[src/rtl/sm_addsub_seq.sv]
// Multi-cycle sign-magnitude adder/subtractor: S = A+B and D = A-B with overflow flags.
// Magnitudes are processed CHUNK bits per cycle, LSB chunk first, through a shared chunk slice.

module sm_addsub_chunk #(
    parameter int CHUNK = 4
) (
    input  logic [CHUNK-1:0] xa,
    input  logic [CHUNK-1:0] xb,
    input  logic             cin,
    output logic [CHUNK-1:0] sum,
    output logic             cout,
    input  logic [CHUNK-1:0] xmx,
    input  logic [CHUNK-1:0] xmn,
    input  logic             bin,
    output logic [CHUNK-1:0] dif,
    output logic             bout
);
    logic [CHUNK:0] dt;

    assign {cout, sum} = {1'b0, xa} + {1'b0, xb} + (CHUNK+1)'(cin);
    // A negative chunk difference wraps, leaving the borrow in the top bit.
    assign dt          = {1'b0, xmx} - {1'b0, xmn} - (CHUNK+1)'(bin);
    assign dif         = dt[CHUNK-1:0];
    assign bout        = dt[CHUNK];
endmodule

module sm_addsub_seq #(
    parameter int W     = 16,
    parameter int CHUNK = 4
) (
    input  logic         clk,
    input  logic         reset,
    input  logic         in_valid,
    output logic         in_ready,
    input  logic [W:0]   a,
    input  logic [W:0]   b,
    output logic         out_valid,
    input  logic         out_ready,
    output logic [W:0]   s,
    output logic [W:0]   d,
    output logic         s_ovf,
    output logic         d_ovf
);
    localparam int N  = W / CHUNK;
    localparam int CW = (N > 1) ? $clog2(N) : 1;

    localparam logic [1:0] IDLE = 2'd0;
    localparam logic [1:0] CMP  = 2'd1;
    localparam logic [1:0] ADD  = 2'd2;
    localparam logic [1:0] DONE = 2'd3;

    if (W % CHUNK != 0) begin : g_bad_chunk
        $error("W must be a multiple of CHUNK");
    end

    logic [1:0]       state;
    logic             sa, sb, a_ge, cy, bw;
    logic [W-1:0]     ma, mb, mx, mn, sum_r, dif_r;
    logic [CW-1:0]    cnt;
    logic             last;

    logic [CHUNK-1:0] c_sum, c_dif;
    logic             c_cout, c_bout;
    logic [W-1:0]     sum_nx, dif_nx;

    logic [W-1:0]     s_mag, d_mag;
    logic             s_sgn, d_sgn, s_c, d_c;

    assign in_ready  = (state == IDLE);
    assign out_valid = (state == DONE);
    assign last      = (cnt == CW'(N - 1));

    // Operand registers shift right each ADD cycle so the active chunk is always at bit 0.
    sm_addsub_chunk #(.CHUNK(CHUNK)) u_chunk (
        .xa   (ma[CHUNK-1:0]),
        .xb   (mb[CHUNK-1:0]),
        .cin  (cy),
        .sum  (c_sum),
        .cout (c_cout),
        .xmx  (mx[CHUNK-1:0]),
        .xmn  (mn[CHUNK-1:0]),
        .bin  (bw),
        .dif  (c_dif),
        .bout (c_bout)
    );

    // Results fill from the top; after N chunks chunk 0 sits at the LSB.
    assign sum_nx = (sum_r >> CHUNK) | (W'(c_sum) << (W - CHUNK));
    assign dif_nx = (dif_r >> CHUNK) | (W'(c_dif) << (W - CHUNK));

    always_comb begin
        s_mag = dif_nx;
        s_sgn = a_ge ? sa : sb;
        s_c   = 1'b0;
        d_mag = sum_nx;
        d_sgn = sa;
        d_c   = c_cout;
        if (sa == sb) begin
            s_mag = sum_nx;
            s_sgn = sa;
            s_c   = c_cout;
            d_mag = dif_nx;
            d_sgn = a_ge ? sa : ~sa;
            d_c   = 1'b0;
        end
    end

    always_ff @(posedge clk) begin
        if (reset) begin
            state <= IDLE;
            sa    <= 1'b0;
            sb    <= 1'b0;
            a_ge  <= 1'b0;
            cy    <= 1'b0;
            bw    <= 1'b0;
            ma    <= '0;
            mb    <= '0;
            mx    <= '0;
            mn    <= '0;
            sum_r <= '0;
            dif_r <= '0;
            cnt   <= '0;
            s     <= '0;
            d     <= '0;
            s_ovf <= 1'b0;
            d_ovf <= 1'b0;
        end else begin
            case (state)
                IDLE: begin
                    if (in_valid) begin
                        ma    <= a[W-1:0];
                        mb    <= b[W-1:0];
                        // -0 collapses to +0 here so it never steers a result sign.
                        sa    <= a[W] & (|a[W-1:0]);
                        sb    <= b[W] & (|b[W-1:0]);
                        state <= CMP;
                    end
                end
                CMP: begin
                    a_ge  <= (ma >= mb);
                    mx    <= (ma >= mb) ? ma : mb;
                    mn    <= (ma >= mb) ? mb : ma;
                    cy    <= 1'b0;
                    bw    <= 1'b0;
                    cnt   <= '0;
                    state <= ADD;
                end
                ADD: begin
                    ma    <= ma >> CHUNK;
                    mb    <= mb >> CHUNK;
                    mx    <= mx >> CHUNK;
                    mn    <= mn >> CHUNK;
                    sum_r <= sum_nx;
                    dif_r <= dif_nx;
                    cy    <= c_cout;
                    bw    <= c_bout;
                    cnt   <= cnt + CW'(1);
                    if (last) begin
                        s     <= {s_sgn & (|s_mag), s_mag};
                        d     <= {d_sgn & (|d_mag), d_mag};
                        s_ovf <= s_c;
                        d_ovf <= d_c;
                        state <= DONE;
                    end
                end
                DONE: begin
                    if (out_ready) state <= IDLE;
                end
                default: state <= IDLE;
            endcase
        end
    end
endmodule

[config.mk]
export PLATFORM = ihp-sg13g2
export DESIGN_NAME = sm_addsub_seq
export DESIGN_NICKNAME = d
export VERILOG_FILES = /design/src/rtl/sm_addsub_seq.sv
export SDC_FILE = /design/constraint.sdc
export NUM_CORES = 1
export LEC_CHECK = 0
export BUFFER_PORTS_ARGS = -buffer_cell sg13g2_buf_2
export CAP_MARGIN = 40
export CORE_MARGIN = 22
export CORE_UTILIZATION = 50
export DETAILED_ROUTE_END_ITERATION = 10
export GPL_TIMING_DRIVEN = 0
export PLACE_DENSITY = 0.72
export REMOVE_ABC_BUFFERS = 1
export SYNTH_ARGS = -nofsm -noshare
export SYNTH_HDL_FRONTEND = slang
export SYNTH_SLANG_ARGS = --single-unit
export TNS_END_PERCENT = 10
[constraint.sdc]
create_clock -name clk -period 3.5 [get_ports clk]
set_input_delay 0 -clock clk [delete_from_list [all_inputs] [get_ports clk]]
set_output_delay 0 -clock clk [all_outputs]
set_load 0.005 [all_outputs]
# Word level (Yosys, flattened, before mapping)
# Index checks and enable logic that the tools add are counted.
totals:
  ff_bits: 141
  inputBits: 38
  output_inout_bits: 38
  wordCells: 72
op_classes:
  n_addsub: 5
  n_lt_le_gt_ge: 1
  eq_ne: 8
  mux: 23
  n_bitwise: 7
  reduce_logical: 11
op_table:
  columns: ["operator", "count"]
  rows:
  - ["$pmux W16 S2", 4]
  - ["$mux W16", 6]
  - ["$reduce_or A16 Y1", 4]
  - ["$or A12 B16 Y16", 2]
  - ["$ge A16 B16 Y1", 1]
  - ["$pmux W2 S4", 1]
  - ["$eq A2 B2 Y1 const B", 3]
  - ["$mux W1", 6]
  - ["$mux W2", 3]
  - ["$reduce_and A2 Y1", 3]
  - ["$add A4 B4 Y5", 1]
  - ["$add A5 B1 Y5", 1]
  - ["$sub A4 B4 Y5", 1]
  - ["$sub A5 B1 Y5", 1]
  - ["$and A1 B1 Y1", 4]
  - ["$ne A2 B2 Y1 const B", 2]
  - ["$pmux W1 S2", 2]
  - ["$pmux W2 S2", 1]
  - ["$reduce_bool A2 Y1", 2]
  - ["$reduce_and A3 Y1", 1]
  - ["$add A2 B1 Y2 const B", 1]
  - ["$eq A2 B1 Y1 const B", 1]
  - ["$logic_not A2 Y1", 1]
  - ["$ne A2 B1 Y1 const B", 1]
  - ["2 further kinds", 2]

# Depth between registers and ports, before layout
# Gate-level depths: netlist of run 1.
logic_depth:
  word_depth: 6
  ltp_mapped: 10
  ltp_nobuf: 7

# Hierarchy
# A second synthesis of run 1 with hierarchy kept.
hier_totals:
  cells_unflattened: 919
  area_unflattened_um2: 13777.3
by_module_without_submodules:
  columns: ["mod", "n_inst", "cells_each", "area_per_inst_um2", "seq_area_each_um2"]
  rows:
  - ["sm_addsub_seq", 1, 865, 13194.9, 6515.5]
  - ["sm_addsub_chunk", 1, 54, 582.4, 0.0]

# Least setup slack after synthesis of run 1
# Ideal clock, no wire load.
synth_path:
  path_type: "reg-to-reg"
  from: "register mb[15]"
  to: "register mx[3]"
  setup_time_ps: 119
  t_arrival_ps: 1275
  required_ps: 3381
  setup_slack_ps: 2106
  path_stages_with_launch: 11
  path_buffers: 3
  period_less_slack_ps: 1394
  path_cell_list: "dfrbpq_1 -> buf_8 -> xor2_1 -> nor3_2 -> nand4_1 -> nor4_2 -> a21oi_2 -> buf_8 -> buf_16 -> mux2_1 -> a21o_1"
synth_between:
  elab_chain_len: 3
synth_rtl:
  columns: ["item", "line", "rtl"]
  rows:
  - ["start: declaration", "58", "logic [W-1:0] ma, mb, mx, mn, sum_r, dif_r;"]
  - ["start signal: assignment", "132", "mb <= b[W-1:0];"]
  - ["start signal: assignment", "150", "mb <= mb >> CHUNK;"]
  - ["$ge A16 B16 Y1", "141", "mx <= (ma >= mb) ? ma : mb;"]
  - ["$mux W16", "141", null]
  - ["$pmux W16 S2", "128", "case (state)"]
  - ["end signal: assignment", "141", null]
  - ["end signal: assignment", "151", "mx <= mx >> CHUNK;"]
  - ["end: declaration", "58", null]
# No other way between the ends.
# A chain may end at the register's enable or synchronous reset.

# Worst setup path after layout of run 1
layout_path:
  from: "register state[1]"
  to: "register s[16]"
layout_between:
  elab_chain_len: 2
layout_rtl:
  columns: ["item", "line", "rtl"]
  rows:
  - ["start: declaration", "56", "logic [1:0] state;"]
  - ["start signal: assignment", "110", "state <= IDLE;"]
  - ["start signal: assignment", "136", "state <= CMP;"]
  - ["start signal: assignment", "146", "state <= ADD;"]
  - ["$eq A2 B2 Y1", "128", null]
  - ["$reduce_and A2 Y1 (no line)", null, null]
  - ["end signal: assignment", "159", "s <= {s_sgn & (|s_mag), s_mag};"]
  - ["end: declaration", "39", "output logic [W:0] s,"]
# No other way between the ends.

==> flow_summary.rst, run 1 <==
.. list-table::
   :header-rows: 1

   * - Metric
     - Value
   * - Crit path buf inv count
     - 5
   * - Most common flop cell mapped by yosys
     - sg13g2_dfrbpq_1
   * - Ranking of synthesized cells by area
     - sg13g2_dfrbpq_1 (48%), sg13g2_nand2_1 (9.3%), sg13g2_a21oi_1 (8.7%)
   * - Root Buffer
     - sg13g2_buf_8
   * - Starting utilization of the core area
     - 50.9%
   * - Worst flop-to-flop path startpoint
     - state[1]$_SDFFE_PP0P_
   * - Critical path startpoint
     - state[1]$_SDFFE_PP0P_
   * - Switching portion of total power
     - 19.1%
   * - Final nets
     - 1246
   * - Setup repair after global routing missed its margin
     - no
   * - Final period utilization
     - between 50% and 60%
   * - Combinational share of power
     - under 10%
   * - Number of buffers added to fix hold violations after cts
     - 35
   * - Internal power
     - about 3.7 mW
   * - Pin count of the biggest net entering global routing
     - 17
   * - Count of nets left with antenna violations after detail routing
     - 0
   * - Part of the total power dissipated in sequential elements
     - between 40% and 50%
   * - Total power per unit cell area
     - approximately 260 mW/mm²
   * - Metal4 capacity usage during global routing
     - less than 1%
   * - TritonCTS clock tree
     - done
   * - Critical path capture point type
     - flop
   * - Worst-Margin Slew
     - between 0.4 and 0.5 ns
   * - Clock buffer depth
     - 3
   * - Combined global-route utilization of all metal layers
     - under 10%
   * - Sequential area share after synthesis
     - between 40% and 50%
   * - Num tapcells
     - 0
   * - Commonest cells post-synth
     - sg13g2_nand2_1 (174), sg13g2_dfrbpq_1 (133), sg13g2_a21oi_1 (131)
   * - DRC violations left
     - 0
   * - CP max-delay cell
     - sg13g2_nor2b_1
   * - Number of resized instances in the post-cts repair step
     - 0
   * - Gr busiest metal
     - Metal2
   * - Final number of max-transition violations
     - 0
   * - Max-capacitance violation count
     - 0
   * - Sink Count
     - roughly 130
   * - Vias per cell
     - between 5 and 6
   * - Placed cell area
     - about 0.015 mm²
   * - Clock input transition at the sequential cells of the worst setup and hold paths
     - approximately 0.03 ns
   * - Required time of the critical path
     - 3.73 ns
   * - Detailed placer's ending HPWL
     - 22.4 mm
   * - Post-synthesis cell type with the largest combined area
     - sg13g2_dfrbpq_1
   * - Count of pins on the block boundary
     - 76
   * - Metal2 global-route usage
     - approximately a quarter
   * - Diodes inserted
     - 0
   * - Wire length of the first global-routing pass
     - ~48 mm
   * - Number of DRC markers in iteration 0
     - between 300 and 400
   * - Area added between synthesis and finish
     - 26.5%
   * - Setup violators final
     - 0
   * - Initial antenna violation count
     - 0
   * - Max Fclk
     - about 0.50 GHz
   * - Clk Latency, worst-skew pair
     - between 0.3 and 0.4 ns
   * - Top delay family on crit path
     - buffers and inverters
   * - Final non-filler cell area
     - 0.0173 mm²
   * - Drt first pass iters
     - 4
   * - Routability cong.
     - 0.545
   * - Cells after Synth
     - about 910
   * - Synth warnings
     - 1
   * - Net switching power
     - 0.865 mW
   * - Post-layout min period
     - a little over 2 ns
   * - Crit path kind
     - reg -> reg
   * - Detailed Route WL
     - slightly above 30 mm
   * - Failing checks
     - max-fanout violations
   * - Horiz. Die Dim
     - roughly 210 µm
   * - Post-synthesis area per instance
     - 15.1 µm²
   * - FP Rows
     - 43
   * - Top fanout value on the critical path
     - 8
   * - Register-to-register setup slack
     - about 1.5 ns
   * - Arrival time reported for the critical path endpoint
     - around 2.3 ns
   * - Routing usage on Metal3
     - 14.5%
   * - Final-layout setup total negative slack
     - 0 ns
   * - Number of global-route vias before repair
     - between 7000 and 8000
   * - Final setup skew
     - 0.0133 ns
   * - Cell Chain, Critical Path
     - buf_1 -> nor2b_1 -> buf_1 -> buf_1 -> nand3_1 -> buf_1 -> buf_1 -> nor2_1 -> nand2_1 -> o21ai_1 -> a221oi_1
   * - Run status
     - finished, violations left
   * - Peak supply drop
     - ~4000 µV
   * - Number of buffers added by the clock tree synthesis step
     - 49
   * - Floorplan core area
     - approximately 0.027 mm²
   * - Total Die Area
     - 0.0438 mm²
   * - Launching element type of the critical path
     - flop
   * - Clock network fraction of design power
     - between 40% and 50%
   * - Port buffer count
     - 75
   * - Filler Cell Count
     - 1360
   * - Mapped cell area
     - 0.0137 mm²
   * - Normalized max-slew margin
     - 82.8%
   * - Min-delay src
     - in_valid
   * - Most frequently used cell type in the post-synthesis netlist
     - sg13g2_nand2_1
   * - Final hold violations
     - 0
   * - Max incr delay on CP
     - about 0.22 ns
   * - Total number of vias
     - 7035
   * - Synthesized flop and latch total
     - roughly 130
   * - Wire length per cell
     - between 20 and 30 µm
   * - Fraction of synthesized cell area taken by the top area cell type
     - a little under half
   * - Hold crit path type
     - in -> reg
   * - H-Tree Depth
     - 5
   * - Count of cell types in the netlist
     - 31
   * - Die height
     - ~210 µm
   * - GRT Residual Overflow
     - 0
   * - Max-fanout violation count
     - 1
   * - Leakage power
     - 705 nW
   * - Ratio of cells with drive above 1 in the final layout
     - approximately a tenth
   * - Number of buffers inserted by post-CTS setup repair
     - 0
   * - Cell type with the highest occurrence count on the critical path
     - sg13g2_buf_1
==> state kept, by name, summed over array words and instances, names as in the netlist <==
signal	count
mx	16
d	17
mb	16
dif_r	12
state	2
a_ge	1
mn	16
ma	16
sb	1
cnt	2
sa	1
bw	1
cy	1
d_ovf	1
sum_r	12
s	17
s_ovf	1
==> power groups by stage <==
stage | clock (mW) | sequential [mW] | combinational, mW
after floorplan | 0 | 2.17 | 0.275
after global routing | 2.02 | 2.17 | 0.478
after global placement | 0 | 2.18 | 0.377
after detailed placement | 0 | 2.18 | 0.405
final | 1.93 | 2.17 | 0.438
after CTS | 1.95 | 2.17 | 0.431
==> worst reg2reg max path: stages (launching register included) <==
cell             delay [ns]
sg13g2_dfrbpq_1        0.18
sg13g2_buf_1           0.15
sg13g2_nor2b_1         0.22
sg13g2_buf_1           0.18
sg13g2_buf_1           0.21
sg13g2_nand3_1         0.20
sg13g2_buf_1           0.17
sg13g2_buf_1           0.18
sg13g2_nor2_1          0.12
sg13g2_nand2_1         0.07
sg13g2_o21ai_1         0.07
sg13g2_a221oi_1        0.11
==> logic make-up after synthesis <==
group	after synthesis	share of synthesized area (%)
muxes	26	3.46
xor gates and xnor gates	21	2.23
DFF	133	47.7
and+or+nand+nor	396	23.1
AOI/OAI and AO/OA	232	17.0
other	1	0.0532
buffers and inverters	97	6.41
==> metrics by stage <==
stage | hold WS, ns | instances | power, mW | util (%) | worst slack [ns]
finish | 0.0207 | 1211 | 4.54 | 64.3 | 1.49
global route | 0.0280 | 1211 | 4.67 | 64.3 | 1.33
CTS | 0.0101 | 1211 | 4.54 | 64.3 | 1.48
detailed placement | 0.142 | 1122 | 2.59 | 56.5 | 1.48
global placement | 0.139 | 1027 | 2.56 | 53.9 | -2.62
floorplan | 0.0527 | 952 | 2.44 | - | -0.531
==> layer usage <==
layer   vias up  wire, µm
Metal1     3652         -
Metal5        -        13
Metal2     3196     16000
Metal3      183     13200
Metal4        4      1150
==> cell usage in the layout (no fill, tap or decap) <==
cell	instances
sg13g2_or4_1	1
sg13g2_mux2_1	26
sg13g2_dfrbpq_1	133
sg13g2_inv_1	16
sg13g2_nor4_1	15
sg13g2_nand2_1	174
sg13g2_nand3_1	24
sg13g2_buf_16	16
sg13g2_nand2b_1	25
sg13g2_nor2_1	111
sg13g2_nand3b_1	6
sg13g2_buf_1	95
sg13g2_a22oi_1	40
sg13g2_a221oi_1	7
sg13g2_tiehi	133
sg13g2_buf_2	75
sg13g2_or2_1	2
sg13g2_and2_1	2
sg13g2_a21oi_1	131
sg13g2_nor3_1	12
sg13g2_o21ai_1	25
sg13g2_dlygate4sd3_1	35
sg13g2_a21o_1	28
sg13g2_xnor2_1	15
sg13g2_buf_8	33
sg13g2_nor2b_1	18
sg13g2_xor2_1	6
sg13g2_a21oi_2	1
sg13g2_nor4_2	1
sg13g2_nand4_1	4
sg13g2_nor3_2	1
==> layout make-up <==
cell class | instances | area [µm²] | share of cell area, %
clock buffers | 49 | 1500 | 8.71
inverters | 11 | 59.9 | 0.347
flip-flops and latches | 133 | 6520 | 37.7
tie cells | 133 | 965 | 5.59
repair buffers | 205 | 1940 | 11.2
clock inverters | 5 | 27.2 | 0.158
multi-input cells | 675 | 6260 | 36.2
==> worst paths after layout <==
| check | end | depth (start not counted) |
|---|---|---|
| max reg2reg | s[16]$_SDFFE_PP0P_ | 11 |
| min reg2reg | mx[15]$_SDFFE_PP0P_ | 2 |
| min | state[0]$_SDFFE_PP0P_ | 5 |
| max | s[16]$_SDFFE_PP0P_ | 11 |
Power figures use the tool's default switching activity.
==> inputs of run 2 (changes only) <==
- clock period: 3.5 -> 2 ns (I/O delays scaled with it)
==> run 2 against run 1 <==
  * The flow still finishes with violations (max-fanout violations)
  * Register-to-register slack got worse by 1.3 ns
  * Flip-flop and latch count stayed put
  * First-iteration DRC count shrank 0.27%
  * Maximum frequency grew 9.9%
  * Final area barely moved
  * Largest cell class unchanged
  * Combinational power is 75% higher
  * Hold slack improved by 0.00087 ns
  * Global-route usage unchanged
  * Critical path type unchanged
  * Non-clock buffer count is the same
  * Worst setup slack worse by 1.3 ns
  * Total power is 75% higher
==> flow_summary.rst, run 2 (synthesis results as in run 1) <==
.. list-table::
   :header-rows: 1

   * - Metric
     - Value
   * - Area added between synthesis and finish
     - 26.5% (about the same)
   * - Metal4 wire length
     - 1.32 mm (was 1.15 mm)
   * - Clk Latency, worst-skew pair
     - 0.37 ns (about the same)
   * - Routed Metal2 length
     - 15.8 mm (was 16.0 mm)
   * - Max-fanout violation count
     - 1 (unchanged)
   * - Post-route setup slack
     - 0.170 ns (was 1.49 ns)
   * - Peak supply drop
     - 6950 µV (was 3970 µV)
   * - Initial antenna violation count
     - 0 (unchanged)
   * - Sink Count
     - 133 (unchanged)
   * - Worst-Margin Slew
     - 0.427 ns (was 0.432 ns)
   * - Count of pins on the block boundary
     - 76 (unchanged)
   * - Setup repair after global routing missed its margin
     - no (unchanged)
   * - Final hold violations
     - 0 (unchanged)
   * - Total power per unit cell area
     - 459 mW/mm² (was 263 mW/mm²)
   * - Cell type with the highest occurrence count on the critical path
     - sg13g2_buf_1 (unchanged)
   * - Critical path capture point type
     - flop (unchanged)
   * - Floorplan core area
     - 0.0268 mm² (unchanged)
   * - Number of global-route vias before repair
     - 7161 (unchanged)
   * - Root Buffer
     - sg13g2_buf_8 (unchanged)
   * - Final period utilization
     - 91.5% (was 57.5%)
   * - Clock buffer depth
     - 3 (unchanged)
   * - Num tapcells
     - 0 (unchanged)
   * - Placed cells
     - 1122 (unchanged)
   * - Leakage power
     - 705 nW (about the same)
   * - Port buffer count
     - 75 (unchanged)
   * - Number of DRC markers in iteration 0
     - 370 (was 371)
   * - Die height
     - 209 µm (unchanged)
   * - Diodes inserted
     - 0 (unchanged)
   * - Setup violators final
     - 0 (unchanged)
   * - Routability cong.
     - 0.545 (unchanged)
   * - Most common library cell in the layout ignoring fill and taps
     - sg13g2_nand2_1 (unchanged)
   * - GRT Residual Overflow
     - 0 (unchanged)
   * - Number of buffers inserted by post-CTS setup repair
     - 0 (unchanged)
   * - Number of cells in the finished layout apart from fillers
     - 1211 (unchanged)
   * - TritonCTS clock tree
     - done (unchanged)
   * - Horiz. Die Dim
     - 209 µm (unchanged)
   * - Max-capacitance violation count
     - 0 (unchanged)
   * - Final setup skew
     - 0.0130 ns (was 0.0133 ns)
   * - Cell Chain, Critical Path
     - buf_1 -> nor2b_2 -> buf_1 -> buf_2 -> nand3_1 -> buf_1 -> buf_1 -> buf_1 -> a21oi_1 -> a21oi_1 -> nor2_1 (was buf_1 -> nor2b_1 -> buf_1 -> buf_1 -> nand3_1 -> buf_1 -> buf_1 -> nor2_1 -> nand2_1 -> o21ai_1 -> a221oi_1)
   * - Final nets
     - 1246 (unchanged)
   * - Combined global-route utilization of all metal layers
     - 9.31% (unchanged)
   * - Final non-filler cell area
     - 0.0173 mm² (about the same)
   * - Normalized max-slew margin
     - 83.0% (was 82.8%)
   * - Clock input transition at the sequential cells of the worst setup and hold paths
     - 0.03 ns (about the same)
   * - Ratio of cells with drive above 1 in the final layout
     - 10.7% (was 10.5%)
   * - Total number of vias
     - 7041 (was 7035)
   * - Arrival time reported for the critical path endpoint
     - 2.06 ns (was 2.25 ns)
   * - Final number of max-transition violations
     - 0 (unchanged)
   * - Top fanout value on the critical path
     - 8 (unchanged)
   * - Overall power of the completed layout
     - 7.94 mW (was 4.54 mW)
   * - Worst-case setup slack after placement
     - -0.0167 ns (was 1.48 ns)
   * - Launching element type of the critical path
     - flop (unchanged)
   * - Routed length on Metal3
     - 13.2 mm (about the same)
   * - Vias per cell
     - 5.81 (about the same)
   * - Total Die Area
     - 0.0438 mm² (unchanged)
   * - Hold crit path type
     - in -> reg (unchanged)
   * - Placed cell area
     - 0.0152 mm² (unchanged)
   * - Max incr delay on CP
     - 0.19 ns (was 0.22 ns)
   * - Post-layout min period
     - 1.83 ns (was 2.01 ns)
   * - Required time of the critical path
     - 2.24 ns (was 3.73 ns)
   * - Commonest cells after routing, fill and taps aside
     - sg13g2_nand2_1 (174), sg13g2_dfrbpq_1 (133), sg13g2_tiehi (133), sg13g2_a21oi_1 (131), sg13g2_nor2_1 (111) (unchanged)
   * - Failing checks
     - max-fanout violations (unchanged)
   * - Pin count of the biggest net entering global routing
     - 17 (unchanged)
   * - Number of buffers added by the clock tree synthesis step
     - 49 (unchanged)
   * - Crit path kind
     - reg -> reg (unchanged)
   * - Max Fclk
     - 0.547 GHz (was 0.497 GHz)
   * - H-Tree Depth
     - 5 (unchanged)
   * - CP max-delay cell
     - sg13g2_nor2b_2 (was sg13g2_nor2b_1)
   * - Detailed placer's ending HPWL
     - 22.4 mm (unchanged)
   * - Count of nets left with antenna violations after detail routing
     - 0 (unchanged)
   * - Drt first pass iters
     - 4 (unchanged)
   * - Starting utilization of the core area
     - 50.9% (unchanged)
   * - Detailed Route WL
     - 30.4 mm (about the same)
   * - Wire length of the first global-routing pass
     - 47.7 mm (unchanged)
   * - Leading registers by flop count
     - d (17), s (17) (unchanged)
   * - FP Rows
     - 43 (unchanged)
   * - Wire length per cell
     - 25.1 µm (about the same)
   * - Run status
     - finished, violations left (unchanged)
   * - DRC violations left
     - 0 (unchanged)
==> run 2: cell count changes in the layout (fill, tap and decap cells not counted) <==
cell / change
sg13g2_nor2b_1: -1
sg13g2_nor2b_2: +1
sg13g2_buf_2: +2
sg13g2_buf_1: -2
==> run 2: path summary, 6_finish.rpt <==
path                                            start               endpoint  slack (ns)  cells after the start
worst min register to register    mx[15]$_SDFFE_PP0P_    mx[15]$_SDFFE_PP0P_        0.30                      2
worst min-delay path                         in_valid  state[0]$_SDFFE_PP0P_        0.02                      5
worst max register to register  state[1]$_SDFFE_PP0P_     d[11]$_SDFFE_PP0P_        0.17                     11
worst max-delay path            state[1]$_SDFFE_PP0P_     d[11]$_SDFFE_PP0P_        0.17                     11
==> run 2: stage by stage <==
stage	TNS (ns)	util (%)	hold WS [ns]
3_3_place_gp	-297.07	53.9	0.139
6_report	0	64.4	0.0216
3_5_place_dp	-0.0167	56.5	0.142
4_1_cts	0	64.4	0.0101
2_1_floorplan	-107.62	-	0.0527
5_1_grt	0	64.4	0.0280
==> run 2: layer usage <==
layer	part of all wire, %	global-route usage [%]	up-vias
Metal1	-	-	3652
Metal3	44	14.5	204
Metal5	0.043	0	-
Metal2	52	23.5	3183
Metal4	4.3	0.272	2
==> run 2: repair_timing <==
item / CTS / global route
hold endpoints to repair: 36 / 0
setup endpoints to repair: 1 / 9
pin swaps: 0 / 0
resized for setup: 1 / 2
hold buffers: 35 / 0
==> run 2: where the power goes <==
part           switching, mW  internal [mW]  total, mW
registers             0.0789           3.71       3.79
logic                  0.430          0.336      0.767
clock network           1.00           2.38       3.38
total                   1.51           6.42       7.94
==> run 2: cell type report <==
type	instances	area, µm²
Multi-Input combinational cell	675	6260
Clock buffer	49	1500
Timing Repair Buffer	205	1950
Tie cell	133	965
Clock inverter	5	27.2
Fill cell	1361	9560
Sequential cell	133	6520
Inverter	11	59.9
==> run 2: critical path, delay by kind of cell (launching register included) <==
kind / cells / cell delay, ns
AND/OR/NAND/NOR: 3 / 0.42
AO/OA/AOI/OAI: 2 / 0.14
flip-flops: 1 / 0.18
buffers and inverters: 6 / 0.95
==> inputs of run 3 (changes only) <==
- CORE_UTILIZATION: 50 -> 55
- PLACE_DENSITY: 0.72 -> 0.78
- SYNTH_HIERARCHICAL: unset -> 1
==> run 3 against run 2 <==
  * The flow still finishes with violations (max-fanout violations)
  * Hold slack better by 0.079 ns
  * Die area fell by 6.6%
  * Worst setup slack worse by 0.043 ns
  * Maximum frequency is 2.3% lower
  * Clock skew fell by 0.0062 ns
  * Final cell count grew 2.3%
  * Final area rose by 1.7%
  * Sequential power about the same
  * Critical path type unchanged
  * Largest power group unchanged
  * Highest routed layer is now Metal4
==> flow_summary.rst, run 3 <==
.. list-table::
   :header-rows: 1

   * - Metric
     - Value
   * - Run status
     - finished, violations left (unchanged)
   * - Failing checks
     - max-fanout violations (unchanged)
   * - Final period utilization
     - 93.6% (was 91.5%)
   * - CP max-delay cell
     - sg13g2_mux2_1 (was sg13g2_nor2b_2)
   * - Most common flop cell mapped by yosys
     - sg13g2_dfrbpq_1 (unchanged)
   * - Final non-filler cell area
     - 0.0176 mm² (was 0.0173 mm²)
   * - Complex-gate fraction of the synthesized area
     - 17.2% (was 17.0%)
   * - Number of cells in the finished layout apart from fillers
     - 1239 (was 1211)
   * - Drt first pass iters
     - 5 (was 4)
   * - Die height
     - 202 µm (was 209 µm)
   * - Root Buffer
     - sg13g2_buf_8 (unchanged)
   * - Worst-Margin Slew
     - 0.443 ns (was 0.427 ns)
   * - Crit path kind
     - reg -> reg (unchanged)
   * - Multiplexer fraction of the synthesized cell area
     - 4.08% (was 3.46%)
   * - Fraction of synthesized cell area taken by the top area cell type
     - 47.3% (was 47.7%)
   * - Cell Chain, Critical Path
     - buf_1 -> nand2b_1 -> a21oi_1 -> a221oi_1 -> o21ai_1 -> a221oi_1 -> buf_1 -> buf_2 -> buf_1 -> mux2_1 -> a21o_1 (was buf_1 -> nor2b_2 -> buf_1 -> buf_2 -> nand3_1 -> buf_1 -> buf_1 -> buf_1 -> a21oi_1 -> a21oi_1 -> nor2_1)
   * - Wire length of the first global-routing pass
     - 47.9 mm (was 47.7 mm)
   * - Sequential area share after synthesis
     - 47.3% (was 47.7%)
   * - Num tapcells
     - 0 (unchanged)
   * - Ranking of synthesized cells by area
     - sg13g2_dfrbpq_1 (47%), sg13g2_a21oi_1 (10%), sg13g2_nand2_1 (9.5%) (was sg13g2_dfrbpq_1 (48%), sg13g2_nand2_1 (9.3%), sg13g2_a21oi_1 (8.7%))
   * - Synthesized flop and latch total
     - 133 (unchanged)
   * - Count of pins on the block boundary
     - 76 (unchanged)
   * - Crit path buf inv count
     - 4 (was 6)
   * - Post-synthesis area per instance
     - 15.0 µm² (was 15.1 µm²)
   * - Combined global-route utilization of all metal layers
     - 9.87% (was 9.31%)
   * - Most frequently used cell type in the post-synthesis netlist
     - sg13g2_nand2_1 (unchanged)
   * - Worst hold margin
     - 0.101 ns (was 0.0216 ns)
   * - Wire length per cell
     - 24.6 µm (was 25.1 µm)
   * - Placed cells
     - 1146 (was 1122)
   * - Max incr delay on CP
     - 0.20 ns (was 0.19 ns)
   * - Area added between synthesis and finish
     - 27.6% (was 26.5%)
   * - Launching element type of the critical path
     - flop (unchanged)
   * - Part of the total power dissipated in sequential elements
     - 47.7% (was 47.8%)
   * - Peak supply drop
     - 11800 µV (was 6950 µV)
   * - Commonest cells post-synth
     - sg13g2_nand2_1 (181), sg13g2_a21oi_1 (159), sg13g2_dfrbpq_1 (133) (was sg13g2_nand2_1 (174), sg13g2_dfrbpq_1 (133), sg13g2_a21oi_1 (131))
   * - Total number of vias
     - 7362 (was 7041)
   * - Simple-Gate Fraction of Synth Area
     - 23.0% (was 23.1%)
   * - Switching portion of total power
     - 19.0% (about the same)
   * - H-Tree Depth
     - 5 (unchanged)
   * - Number of DRC markers in iteration 0
     - 535 (was 370)
   * - Floorplan core area
     - 0.0245 mm² (was 0.0268 mm²)
   * - Core occupancy in the finished layout
     - 71.8% (was 64.4%)
   * - Total Die Area
     - 0.0409 mm² (was 0.0438 mm²)
   * - Leakage power
     - 541 nW (was 705 nW)
   * - Cells after Synth
     - 919 (was 906)
   * - Arrival time reported for the critical path endpoint
     - 2.12 ns (was 2.06 ns)
   * - Top delay family on crit path
     - buffers and inverters (unchanged)
   * - Number of buffers added by the clock tree synthesis step
     - 49 (unchanged)
   * - Initial antenna violation count
     - 0 (unchanged)
   * - Required time of the critical path
     - 2.24 ns (about the same)
   * - Internal power
     - 6.44 mW (was 6.42 mW)
   * - Normalized max-slew margin
     - 82.3% (was 83.0%)
   * - Max Fclk
     - 0.534 GHz (was 0.547 GHz)
   * - Diodes inserted
     - 0 (unchanged)
   * - Net switching power
     - 1.51 mW (about the same)
   * - Post-layout min period
     - 1.87 ns (was 1.83 ns)
   * - Critical path capture point type
     - flop (unchanged)
   * - Count of nets left with antenna violations after detail routing
     - 0 (unchanged)
   * - Mapped cell area
     - 0.0138 mm² (was 0.0137 mm²)
   * - TritonCTS clock tree
     - done (unchanged)
   * - Routability cong.
     - 0.538 (was 0.545)
   * - Sink Count
     - 133 (unchanged)
   * - Clock buffer depth
     - 3 (unchanged)
   * - Max-fanout violation count
     - 1 (unchanged)
   * - Combinational family with the most area after synthesis
     - simple AND/OR/NAND/NOR gates (unchanged)
   * - Placed cell area
     - 0.0154 mm² (was 0.0152 mm²)
   * - Synth warnings
     - 4 (was 1)
   * - Detailed Route WL
     - 30.5 mm (was 30.4 mm)
   * - Leading registers by flop count
     - d (17), s (17) (unchanged)
   * - Final hold violations
     - 0 (unchanged)
   * - Pin count of the biggest net entering global routing
     - 17 (unchanged)
   * - Cell type with the highest occurrence count on the critical path
     - sg13g2_buf_1 (unchanged)
   * - Horiz. Die Dim
     - 202 µm (was 209 µm)
   * - Final nets
     - 1274 (was 1246)
   * - Setup violators final
     - 0 (unchanged)
   * - Top fanout value on the critical path
     - 8 (unchanged)
   * - Vias per cell
     - 5.94 (was 5.81)
   * - Count of cell types in the netlist
     - 31 (unchanged)
   * - GRT Residual Overflow
     - 0 (unchanged)
   * - Ratio of cells with drive above 1 in the final layout
     - 11.7% (was 10.7%)
   * - Final number of max-transition violations
     - 0 (unchanged)
   * - Number of global-route vias before repair
     - 7116 (was 7161)
   * - Detailed placer's ending HPWL
     - 22.4 mm (about the same)
   * - Post-synthesis cell type with the largest combined area
     - sg13g2_dfrbpq_1 (unchanged)
   * - Clock network fraction of design power
     - 42.2% (was 42.6%)
   * - DRC violations left
     - 0 (unchanged)
   * - Starting utilization of the core area
     - 56.3% (was 50.9%)
   * - Filler Cell Count
     - 1151 (was 1361)
   * - Combinational share of power
     - 10.2% (was 9.7%)
   * - FP Rows
     - 41 (was 43)
   * - Final setup skew
     - 0.00674 ns (was 0.0130 ns)
   * - Commonest cells after routing, fill and taps aside
     - sg13g2_nand2_1 (181), sg13g2_a21oi_1 (159), sg13g2_tiehi (133), sg13g2_dfrbpq_1 (132), sg13g2_nor2_1 (110) (was sg13g2_nand2_1 (174), sg13g2_dfrbpq_1 (133), sg13g2_tiehi (133), sg13g2_a21oi_1 (131), sg13g2_nor2_1 (111))
   * - Port buffer count
     - 75 (unchanged)
   * - Most common library cell in the layout ignoring fill and taps
     - sg13g2_nand2_1 (unchanged)
   * - Total power per unit cell area
     - 453 mW/mm² (was 459 mW/mm²)
   * - Max-capacitance violation count
     - 0 (unchanged)
   * - Hold crit path type
     - in -> reg (unchanged)
   * - Clock input transition at the sequential cells of the worst setup and hold paths
     - 0.02 ns (was 0.03 ns)
   * - Clk Latency, worst-skew pair
     - 0.36 ns (was 0.37 ns)
   * - Post-synthesis xor/xnor area fraction
     - 2.32% (was 2.23%)
-- run 3: cell count changes after synthesis, moves of 5 or more --
cell / change
sg13g2_o21ai_1: -7
sg13g2_nand2_1: +7
sg13g2_a22oi_1: -6
sg13g2_buf_1: -7
sg13g2_a21oi_1: +28
sg13g2_mux2_1: +5
sg13g2_nand4_1: +5
sg13g2_xor2_1: +5
sg13g2_nor2b_1: -9
-- run 3: timing repair --
| item | 4_1_cts | 5_1_grt |
|---|---|---|
| pin swaps | 1 | 2 |
| hold buffers | 35 | 0 |
| endpoints found under the setup margin | 55 | 46 |
| setup buffers | 2 | 4 |
| hold endpoints to repair | 36 | 0 |
| gates resized for setup | 10 | 9 |
-- run 3: logic make-up (layout without fill, tap and decap cells) --
group | Yosys count | after routing
buf+inv | 94 | 282
mux | 31 | 31
simple gates | 397 | 397
flops | 133 | 133
xor+xnor | 22 | 22
compound gates | 241 | 241
other cells | 1 | 133
-- run 3: metal layers --
layer	share of wire, %	global-route usage, %	routed length, µm
Metal5	0	0	0
Metal4	5.1	0.193	1560
Metal3	40	14.2	12300
Metal2	54	26.5	16600
-- run 3: final timing paths --
check / from / to / slack [ns] / cells past startpoint
max: mb[1]$_SDFFE_PP0P_ / mx[9]$_SDFFE_PP0P_ / 0.13 / 11
max reg2reg: mb[1]$_SDFFE_PP0P_ / mx[9]$_SDFFE_PP0P_ / 0.13 / 11
min reg2reg: mn[15]$_SDFFE_PP0P_ / mn[15]$_SDFFE_PP0P_ / 0.30 / 2
min: reset / mb[8]$_SDFFE_PP0P_ / 0.10 / 4
-- run 3: worst register-to-register path, delay by kind of cell (launching register included) --
| family | cells | stage delay, ns |
|---|---|---|
| buf+inv | 4 | 0.64 |
| flops | 1 | 0.17 |
| compound gates | 5 | 0.62 |
| simple gates | 1 | 0.12 |
| mux | 1 | 0.20 |
-- run 3: power by group through the flow --
stage | logic (mW) | clock network, mW | registers [mW]
5_1_grt | 0.882 | 3.50 | 3.80
2_1_floorplan | 0.526 | 0 | 3.80
3_3_place_gp | 0.720 | 0 | 3.83
6_report | 0.811 | 3.35 | 3.79
3_5_place_dp | 0.727 | 0 | 3.82
4_1_cts | 0.779 | 3.37 | 3.79
-- run 3: cell type report --
cell class | instances | area [µm²] | area share [%]
clock buffers | 49 | 1500 | 8.56
multi-input cells | 691 | 6440 | 36.6
repair buffers | 214 | 2050 | 11.6
flip-flops and latches | 133 | 6520 | 37.1
clock inverters | 5 | 27.2 | 0.155
tie cells | 133 | 965 | 5.49
inverters | 14 | 78.0 | 0.444
-- run 3: through the flow --
| step | TNS (ns) | power, mW | setup slack [ns] |
|---|---|---|---|
| 2_1_floorplan | -114.71 | 4.32 | -2.13 |
| 3_3_place_gp | -286.83 | 4.55 | -4.17 |
| 3_5_place_dp | -10.01 | 4.54 | -0.444 |
| 4_1_cts | -0.00279 | 7.94 | -0.00279 |
| 5_1_grt | -0.0145 | 8.19 | -0.0145 |
| 6_report | 0 | 7.96 | 0.128 |
